<file path="src/rtl/shift_sched.sv">
// shift_sched: round-robin scheduler for two requesters sharing one
// left-shift register driven through a save/left request-completion handshake.
module shift_sched #(
    parameter int Width   = 32,
    parameter int ShAmtW  = 5,
    parameter int Settle  = 3,
    parameter int Timeout = 64
) (
    input  logic              clk,
    input  logic              rst,
    input  logic              a_req,
    input  logic              b_req,
    input  logic [Width-1:0]  a_data,
    input  logic [Width-1:0]  b_data,
    input  logic [ShAmtW-1:0] a_shamt,
    input  logic [ShAmtW-1:0] b_shamt,
    output logic              a_done,
    output logic              b_done,
    output logic              a_err,
    output logic              b_err,
    output logic [Width-1:0]  result,
    output logic              save_req,
    output logic              left_req,
    input  logic              save_fin,
    input  logic              left_fin,
    output logic [Width-1:0]  reg_in,
    input  logic [Width-1:0]  reg_out
);

    localparam int CW = $clog2(Timeout + 1);
    localparam logic [CW-1:0] SettleLast  = CW'(Settle - 1);
    localparam logic [CW-1:0] TimeoutLast = CW'(Timeout - 1);

    typedef enum logic [2:0] {
        IDLE, SAVE, SAVE_REL, SHIFT, SHIFT_REL, DONE
    } state_t;

    state_t            st, nxt;
    logic [1:0]        save_sync, left_sync;
    logic [CW-1:0]     cyc;
    logic [ShAmtW-1:0] shcnt;
    logic              owner_b, prio_b;
    logic              grant, pick_b, abort;
    logic              save_ok, left_ok;

    assign save_ok = save_sync[1];
    assign left_ok = left_sync[1];

    // Two-flop synchronizers for the asynchronous completion levels
    always_ff @(posedge clk or posedge rst) begin
        if (rst) begin
            save_sync <= '0;
            left_sync <= '0;
        end else begin
            save_sync <= {save_sync[0], save_fin};
            left_sync <= {left_sync[0], left_fin};
        end
    end

    // State register
    always_ff @(posedge clk or posedge rst) begin
        if (rst) st <= IDLE;
        else     st <= nxt;
    end

    // Next-state, grant selection and timeout detection
    always_comb begin
        nxt    = st;
        grant  = 1'b0;
        pick_b = 1'b0;
        abort  = 1'b0;
        case (st)
            IDLE: begin
                if (a_req || b_req) begin
                    grant  = 1'b1;
                    pick_b = b_req && (!a_req || prio_b);
                    nxt    = SAVE;
                end
            end
            SAVE: begin
                if (cyc >= SettleLast && save_ok) begin
                    nxt = SAVE_REL;
                end else if (cyc >= TimeoutLast) begin
                    abort = 1'b1;
                    nxt   = DONE;
                end
            end
            SAVE_REL: nxt = (shcnt != '0) ? SHIFT : DONE;
            SHIFT: begin
                if (cyc >= SettleLast && left_ok) begin
                    nxt = SHIFT_REL;
                end else if (cyc >= TimeoutLast) begin
                    abort = 1'b1;
                    nxt   = DONE;
                end
            end
            SHIFT_REL: nxt = (shcnt != ShAmtW'(1)) ? SHIFT : DONE;
            DONE:      nxt = IDLE;
            default:   nxt = IDLE;
        endcase
    end

    // Registered register commands and per-phase cycle counter
    always_ff @(posedge clk or posedge rst) begin
        if (rst) begin
            save_req <= 1'b0;
            left_req <= 1'b0;
            cyc      <= '0;
        end else begin
            save_req <= (nxt == SAVE);
            left_req <= (nxt == SHIFT);
            if ((st == SAVE || st == SHIFT) && nxt == st) cyc <= cyc + CW'(1);
            else                                          cyc <= '0;
        end
    end

    // Grant capture, round-robin pointer and shift-count tracking
    always_ff @(posedge clk or posedge rst) begin
        if (rst) begin
            owner_b <= 1'b0;
            prio_b  <= 1'b0;
            reg_in  <= '0;
            shcnt   <= '0;
        end else if (grant) begin
            owner_b <= pick_b;
            prio_b  <= !pick_b;
            reg_in  <= pick_b ? b_data : a_data;
            shcnt   <= pick_b ? b_shamt : a_shamt;
        end else if (st == SHIFT_REL) begin
            shcnt   <= shcnt - ShAmtW'(1);
        end
    end

    // Completion pulses and result capture on entry to DONE
    always_ff @(posedge clk or posedge rst) begin
        if (rst) begin
            a_done <= 1'b0;
            b_done <= 1'b0;
            a_err  <= 1'b0;
            b_err  <= 1'b0;
            result <= '0;
        end else begin
            a_done <= (nxt == DONE) && !owner_b;
            b_done <= (nxt == DONE) && owner_b;
            a_err  <= abort && !owner_b;
            b_err  <= abort && owner_b;
            if (nxt == DONE) result <= abort ? '0 : reg_out;
        end
    end

endmodule

</file>
<file path="config.mk">
export PLATFORM = ihp-sg13g2
export DESIGN_NAME = shift_sched
export DESIGN_NICKNAME = d
export VERILOG_FILES = /design/src/rtl/shift_sched.sv
export SDC_FILE = /design/constraint.sdc
export NUM_CORES = 1
export LEC_CHECK = 0
export ABC_AREA = 1
export BUFFER_PORTS_ARGS = -buffer_cell sg13g2_buf_4
export CAP_MARGIN = 10
export CORE_AREA = 18 18 150 153
export CTS_CLUSTER_SIZE = 5
export DETAILED_ROUTE_END_ITERATION = 10
export DIE_AREA = 0 0 168 171
export GPL_ROUTABILITY_DRIVEN = 0
export PLACE_DENSITY = 0.74
export SETUP_SLACK_MARGIN = 0.05
export SLEW_MARGIN = 5
export SYNTH_ARGS = -nofsm -noshare
export SYNTH_HDL_FRONTEND = slang
export SYNTH_SLANG_ARGS = --single-unit
</file>
<file path="constraint.sdc">
create_clock -name clk -period 2.6 [get_ports clk]
set_input_delay 0.52 -clock clk [delete_from_list [all_inputs] [get_ports clk]]
set_output_delay 0.52 -clock clk [all_outputs]
set_load 0.05 [all_outputs]
</file>
==> impl_metrics.toml, run 1 <==
[synth]
syn_area_um2 = 7720
yosysWarningCount = 1
ys_seq_elements = 90
syn_inst = 493
ys.flop_type = "dfrbpq_1"
synth-seq-area-share_pct = 57.1
postSynthAreaPerCell_um2 = 15.7
syn_nets = 605
yosys.cell_types.count = 24

[setup_path]
cp-end-kind = "register"
crit_type = "register to register"
critical_path_required_ns = 2.80
reg2reg_depth = 10
worstSetupStartpoint = "st[2]"
path_max_fanout = 8
startpoint_type = "register"
r2r_setup_slack_ns = 0.82
crit_end = "reg_in[0]"
r2r_end = "reg_in[0]"
cp.arrival_ns = 1.98
reg2reg_from = "st[2]"

[layout]
area_growth_pct = 40.6
fin_nets = 829
fin_util_pct = 62.4
final_cell_mix = "buf_4 (182), dfrbpq_1 (90), nand2_1 (89)"
diodes = 0
drive_gt1_share_pct = 29.0
layout_commonest_cell = "buf_4"

[clock_tree]
cts.sinks = 90
cts_made_buffers = 17
cts_root_buffer = "buf_4"
hold_buffers = 0
cts_htree_levels = 4
cts_buffer_depth = 2
cts_tree = "done"
insertion_delay_ns = 0.33
post_cts_resized = 0
postCtsSetupRepairBufs = 0
clkTransAtPathRegs_ns = 0.04

[grt]
first_global_vias = 4146
gr-usage-all-layers_pct = 8.85
grt_max_degree = 17
antenna_found_initial = 0
grt_pass1_wl_um = 28800
overflow = 0

[sta]
max_freq_ghz = 0.562
tightest_slew_ns = 0.264
period_needed_ns = 1.78
setup_tns_ns = 0
post-route-period-util_pct = 68.5
max_slew_margin_pct = 89.5
setup_viol = 0
rsz0062_at_grt = "no"
hold_viol_final = 0
drv_fanout = 1
slew_violations = 0
finClkSkew_ns = 0.00558

[placed_design]
port_buffers = 181
dp_hpwl_um = 15400

[worst_hold_path]
hold_path.class = "register to register"

[drt]
vias = 4057
post-route-drc-count = 0
postRouteAntennaNets = 0
dr.pass1.iters = 4
vias_per_cell = 5.63
first_iter_violations = 248
wire_per_inst_um = 25.7
wirelength_um = 18500

[power_and_ir_drop]
peakVddDrop_mv = 26.5
p_leak_nw = 485
power_density_nw_per_um2 = 538
power_mw = 5.84

[floorplan]
die-width_um = 168
start_util_pct = 44.4
io_pins = 182
core_um2 = 17400
dieArea_um2 = 28700
dieHeight_um = 171
n_tap_cell = 0
placementRows = 35

[outcome]
violations = "fanout limit"
status = "finished with violations"

[run]
max_cap_violations = 0
==> critical path: stages, from the launching register on <==
cell and delay [ns]:
dfrbpq_1 0.20, inv_1 0.08, nand3_1 0.13, nor2_1 0.23
buf_1 0.19, buf_1 0.14, buf_1 0.16, buf_1 0.20
buf_1 0.16, a22oi_1 0.10, o21ai_1 0.06
==> where the power goes <==
group | total (mW) | internal, mW | switching [mW]
sequential | 2.78 | 2.57 | 0.208
combinational | 2.23 | 0.787 | 1.44
clock | 0.824 | 0.470 | 0.354
==> cells in the mapped netlist, types with 3 or more instances <==
master     n  area (um2)
buf_4      4        58.1
a21oi_1   36         327
dfrbpq_1  90        4410
buf_1     20         145
a22oi_1   33         358
buf_8      4        94.3
nand2_1   89         646
nand2_2    3        32.7
a221oi_1   3        43.5
inv_1     82         446
nor3_1     9        81.6
o21ai_1   37         336
nor2_1    26         189
nand3_1   44         399
==> through the flow <==
stage	hold slack [ns]	cells	setup WS, ns	area (um2)
final	0.196	721	0.820	10900
after global routing	0.206	721	0.633	10900
after CTS	0.197	721	0.844	10900
after detailed placement	0.186	698	0.612	10400
after global placement	0.185	698	0.714	10400
after floorplan	0.184	493	0.317	7720
==> sequential cells by signal, indices dropped and copies added (netlist names), 2 cells and up <==
signal,count
shcnt,5
save_sync,2
cyc,6
reg_in,32
left_sync,2
result,32
st,3
==> worst min path at each step <==
stage / endpoint / cells after the start / from
global placement: save_sync[1] / 0 / save_sync[0]
finish: left_sync[1] / 0 / left_sync[0]
detailed placement: left_sync[1] / 0 / left_sync[0]
floorplan: left_sync[1] / 0 / left_sync[0]
CTS: left_sync[1] / 0 / left_sync[0]
global route: left_sync[1] / 0 / left_sync[0]
==> metal layers <==
layer   wire length, um  GRT usage [%]  up-vias
Metal4              613          0.195        2
Metal2            11300           25.7     1831
Metal3             6610           11.4       98
Metal5               16              0        -
Metal1                -              -     2126
==> cell type report <==
type / count / area, um2
fill: 944 / 6540
inverter: 83 / 454
multi-input combinational: 292 / 2560
clock buffer: 17 / 392
clock inverter: 6 / 32.7
sequential: 90 / 4410
timing repair buffer: 233 / 3010
==> cell families after synthesis <==
kind of cell	count (synthesis)	share of synthesized area, %
AOI/OAI and AO/OA	112	14.3
DFF	90	57.1
and+or+nand+nor	179	18.7
buffers and inverters	111	9.73
xor gates and xnor gates	1	0.188
Power figures use the tool's default switching activity.
==> run 2: changes to the inputs <==
--- a/config.mk
+++ b/config.mk
@@ -13,7 +13,7 @@
 export DETAILED_ROUTE_END_ITERATION = 10
 export DIE_AREA = 0 0 168 171
 export GPL_ROUTABILITY_DRIVEN = 0
-export PLACE_DENSITY = 0.74
+export PLACE_DENSITY = 0.77
 export SETUP_SLACK_MARGIN = 0.05
 export SLEW_MARGIN = 5
 export SYNTH_ARGS = -nofsm -noshare
==> constraint.sdc (replaced) <==
create_clock -name clk -period 1.43 [get_ports clk]
set_input_delay 0.286 -clock clk [delete_from_list [all_inputs] [get_ports clk]]
set_output_delay 0.286 -clock clk [all_outputs]
set_load 0.05 [all_outputs]
==> impl_metrics.toml, run 2 (synthesis results as in run 1) <==
[sta]
tightest_slew_ns = 0.264
finClkSkew_ns = 0.00444
drv_fanout = 1
rsz0062_at_grt = "yes"
period_needed_ns = 1.43
max_freq_ghz = 0.698
max_slew_margin_pct = 89.5
setup_tns_ns = -0.00227
hold_viol_final = 0
setup_viol = 1
finalWorstSetupSlack_ns = -0.00227
post-route-period-util_pct = 100
slew_violations = 0

[clock_tree]
cts_made_buffers = 17
cts_root_buffer = "buf_4"
insertion_delay_ns = 0.33
cts.sinks = 90
cts_buffer_depth = 2
cts_tree = "done"
cts_htree_levels = 4
clkTransAtPathRegs_ns = 0.03

[layout]
instances_no_fill = 754
layout_commonest_cell = "buf_4"
fin_util_pct = 66.4
diodes = 0
nFillCells = 822
area_growth_pct = 49.7
seqCellArea_um2 = 4420
fin_nets = 862
largestRegisters = "reg_in x32, result x32, cyc x6"
final_cell_mix = "buf_4 (183), inv_1 (85), dfrbpq_1 (85)"
multi_input_area_um2 = 2740
drive_gt1_share_pct = 37.8
final_area_um2 = 11600

[grt]
first_global_vias = 4234
grt_pass1_wl_um = 29700
gr-usage-all-layers_pct = 9.15
gr-usage-metal2_pct = 26.9
antenna_found_initial = 0
gr-max-usage-layer = "Metal2"
grt_max_degree = 17
grtUsagemetal3_pct = 11.8
overflow = 0
metal4_usage_pct = 0

[floorplan]
n_tap_cell = 0
io_pins = 182
placementRows = 35
core_um2 = 17400
dieArea_um2 = 28700
die-width_um = 168
dieHeight_um = 171
start_util_pct = 44.4

[setup_path]
cp.arrival_ns = 1.60
critical_path_required_ns = 1.60
r2r_setup_slack_ns = -0.002
reg2reg_from = "cyc[2]"
cp_cell_sequence = "inv_1, nand3_1, buf_1, nand2_1, nand2_2, nand2_2, nand3_1, nor3_1"
cp-end-kind = "register"
r2r_end = "cyc[2]"
crit_slowest_cell = "nand3_1"
crit_type = "register to register"
startpoint_type = "register"
slowest_delay_ns = 0.27
path_max_fanout = 8
worstSetupStartpoint = "cyc[2]"
crit_end = "cyc[2]"
reg2reg_depth = 8

[drt]
vias_per_cell = 5.75
wire_per_inst_um = 26.7
vias = 4332
dr.pass1.iters = 5
first_iter_violations = 226
post-route-drc-count = 0
wirelength_um = 20100
postRouteAntennaNets = 0

[power_and_ir_drop]
power_density_nw_per_um2 = 969
power_frac_seq_pct = 45.4
swShare_pct = 34.3
pwr-share-comb_pct = 41.4
p_switching_mw = 3.84
peakVddDrop_mv = 28.6
clockPowerShare_pct = 13.3
power_mw = 11.2
p_leak_nw = 470
p_int_mw = 7.36

[placed_design]
postPlaceCellArea_um2 = 10500
dp_hpwl_um = 16100
port_buffers = 181
numPlacedInstances = 709

[worst_hold_path]
hold_path.class = "input port to register"

[outcome]
status = "finished with violations"
violations = "fanout limit, setup timing"

[run]
max_cap_violations = 0
[run 2: changes by cell type in the layout (fill, tap and decap cells not counted), sizes merged]
| cell | before | now |
|---|---|---|
| buf | 250 | 283 |
[run 2: per-stage QoR]
| step | worst slack (ns) | hold WS [ns] |
|---|---|---|
| 2_1_floorplan | 0.151 | 0.184 |
| 6_report | -0.00227 | 0.0438 |
| 3_3_place_gp | 0.0264 | 0.187 |
| 3_5_place_dp | -0.0509 | 0.187 |
| 4_1_cts | 0.0545 | 0.0330 |
| 5_1_grt | -0.0965 | 0.0128 |
[run 2: area by class of cell]
type	count	area share [%]
clock buffers	17	3.39
clock inverters	6	0.283
inverters	83	3.97
multi-input cells	292	23.7
flip-flops and latches	90	38.2
repair buffers	266	30.4
[run 2: worst min-delay path by stage]
stage	startpoint	to	slack (ns)	cells after the start
2_1_floorplan	left_sync[0]	left_sync[1]	0.18	0
3_3_place_gp	save_sync[0]	save_sync[1]	0.19	0
3_5_place_dp	save_sync[0]	save_sync[1]	0.19	0
4_1_cts	save_fin	save_sync[0]	0.03	1
5_1_grt	save_fin	save_sync[0]	0.01	1
6_report	left_fin	left_sync[0]	0.04	1
[run 2: critical path, delay by kind of cell (launching register included)]
family        cells  cell delay [ns]
buf+inv           2             0.19
flops             1             0.18
simple gates      6             0.90
[run 2: power by group through the flow]
stage | clock network [mW] | logic (mW) | registers [mW]
final | 1.49 | 4.64 | 5.08
after global routing | 1.59 | 4.95 | 5.14
after CTS | 1.50 | 4.17 | 5.06
after detailed placement | 0 | 4.14 | 5.09
after global placement | 0 | 4.04 | 5.07
after floorplan | 0 | 1.49 | 6.16
[run 2: per-layer routing]
metal / wire length (um) / part of all wire, %
Metal5: 0 / 0
Metal3: 7000 / 35
Metal2: 12400 / 62
Metal4: 731 / 3.6
[run 2: timing repair]
item	4_1_cts	5_1_grt
pin swaps	2	8
cloned	0	0
endpoints found under the setup margin	32	43
hold buffers	0	0
setup buffers	12	11
resized for setup	7	80
endpoints found under the hold margin	0	0
==> run 3: changes to the inputs <==
--- a/config.mk
+++ b/config.mk
@@ -8,12 +8,12 @@
 export ABC_AREA = 1
 export BUFFER_PORTS_ARGS = -buffer_cell sg13g2_buf_4
 export CAP_MARGIN = 10
-export CORE_AREA = 18 18 150 153
+export CORE_AREA = 18 18 144 160
 export CTS_CLUSTER_SIZE = 5
 export DETAILED_ROUTE_END_ITERATION = 10
-export DIE_AREA = 0 0 168 171
+export DIE_AREA = 0 0 162 178
 export GPL_ROUTABILITY_DRIVEN = 0
-export PLACE_DENSITY = 0.77
+export PLACE_DENSITY = 0.74
 export SETUP_SLACK_MARGIN = 0.05
 export SLEW_MARGIN = 5
 export SYNTH_ARGS = -nofsm -noshare
==> constraint.sdc (replaced) <==
create_clock -name clk -period 1.5 [get_ports clk]
set_input_delay 0.3 -clock clk [delete_from_list [all_inputs] [get_ports clk]]
set_output_delay 0.3 -clock clk [all_outputs]
set_load 0.05 [all_outputs]
==> impl_metrics.toml, run 3 (synthesis results as in run 1) <==
[grt]
grt_pass1_wl_um = 28600
first_global_vias = 4252
antenna_found_initial = 0
gr-usage-all-layers_pct = 8.76
grt_max_degree = 17
overflow = 0

[setup_path]
timing.critical_path.mode_cell = "nand3_1"
worstSetupStartpoint = "cyc[1]"
cp-end-kind = "register"
r2r_end = "result[18]"
slowest_delay_ns = 0.19
crit_type = "register to register"
r2r_setup_slack_ns = 0.12
crit_end = "result[18]"
startpoint_type = "register"
critical_path_required_ns = 1.67
path_max_fanout = 4
crit_slowest_cell = "dfrbpq_1"
reg2reg_depth = 10
reg2reg_from = "cyc[1]"
cp.arrival_ns = 1.55
cp_cell_sequence = "nor2_1, nand3_1, nand2_1, nand2_2, nand3_1, nor2b_2, buf_2, buf_1, nand3_1, nand2_1"

[floorplan]
placementRows = 37
dieArea_um2 = 28800
io_pins = 182
start_util_pct = 43.9
dieHeight_um = 178
die-width_um = 162
core_um2 = 17600
n_tap_cell = 0

[layout]
largestRegisters = "reg_in x32, result x32, cyc x6"
layout_commonest_cell = "buf_4"
final_area_um2 = 11600
diodes = 0
area_growth_pct = 49.6
drive_gt1_share_pct = 32.5
final_cell_mix = "buf_4 (184), dfrbpq_1 (90), inv_1 (85)"
fin_nets = 855

[power_and_ir_drop]
pwr-share-comb_pct = 36.9
p_int_mw = 7.65
p_switching_mw = 3.69
power_frac_seq_pct = 42.5
power_density_nw_per_um2 = 982
swShare_pct = 32.6
p_leak_nw = 482
clockPowerShare_pct = 20.5
peakVddDrop_mv = 15.4

[sta]
hold_viol_final = 0
slew_violations = 0
period_needed_ns = 1.38
rsz0062_at_grt = "yes"
drv_fanout = 1
max_freq_ghz = 0.726
post-route-period-util_pct = 91.8
max_slew_margin_pct = 90.3
finClkSkew_ns = 0.00344
setup_viol = 0
setup_tns_ns = 0
tightest_slew_ns = 0.244

[clock_tree]
insertion_delay_ns = 0.29
cts_root_buffer = "buf_8"
cts_htree_levels = 4
cts_made_buffers = 17
cts_buffer_depth = 2
clkTransAtPathRegs_ns = 0.03
cts.sinks = 90
cts_tree = "done"

[drt]
vias_per_cell = 5.45
vias = 4073
post-route-drc-count = 0
dr.pass1.iters = 4
wire_per_inst_um = 25.6
first_iter_violations = 210
wirelength_um = 19100
postRouteAntennaNets = 0

[placed_design]
postPlaceCellArea_um2 = 10600
port_buffers = 181
dp_hpwl_um = 15500

[worst_hold_path]
min_path_cells = 1
hold_path.class = "input port to register"

[run]
max_cap_violations = 0

[outcome]
violations = "fanout limit"
status = "finished with violations"
## run 3: cell types whose count changed in the layout (fill, tap and decap cells not counted), moves of 13 or more
cell / previous run / this run
buf_16: 3 / 16
nand2_2: 40 / 8
nand2_1: 52 / 84
buf_8: 24 / 4
## run 3: what timing repair did
action | CTS | global route
setup buffers | 1 | 9
resized for setup | 0 | 29
pin swaps | 0 | 4
endpoints found under the setup margin | 2 | 60
hold buffers | 0 | 0
## run 3: worst min path at each step
stage	startpoint	to	slack, ns
after floorplan	left_sync[0]	left_sync[1]	0.18
after global placement	save_sync[0]	save_sync[1]	0.18
after detailed placement	save_sync[0]	save_sync[1]	0.19
after CTS	left_fin	left_sync[0]	0.09
after global routing	left_fin	left_sync[0]	0.08
final	save_fin	save_sync[0]	0.1
## run 3: area by class of cell
type                       count  area [um2]
fill                         852        6030
sequential                    90        4410
timing repair buffer         259        3290
multi-input combinational    292        2610
clock buffer                  17         749
inverter                      83         459
clock inverter                 6        32.7
## run 3: through the flow
stage	power, mW	setup WS, ns	hold WS, ns	utilization [%]	instances
after floorplan	7.30	0.207	0.184	-	493
after global placement	8.76	0.104	0.184	60.2	714
after detailed placement	8.86	0.0574	0.186	60.2	714
after CTS	11.2	0.0797	0.0856	64.7	738
after global routing	11.8	0.0155	0.0776	65.7	747
final	11.3	0.123	0.0976	65.7	747
## run 3: critical path, delay by kind of cell (launching register included)
family	cells	cell delay (ns)
flip-flops	1	0.19
AND/OR/NAND/NOR	8	0.83
buffers and inverters	2	0.24
## run 3: layer usage
metal   track usage [%]  routed length, um  vias up
Metal1                -                  -     2181
Metal2             24.9              11600     1812
Metal3             11.7               6880       80
Metal4            0.111                614        0
Metal5                0                  0        -
## run 3: power by group through the flow
stage	Sequential [mW]	Clock, mW	Combinational (mW)
after CTS	4.82	2.36	4.04
after detailed placement	4.84	0	4.01
after floorplan	5.88	0	1.43
after global placement	4.83	0	3.93
final	4.82	2.33	4.19
after global routing	4.89	2.44	4.50
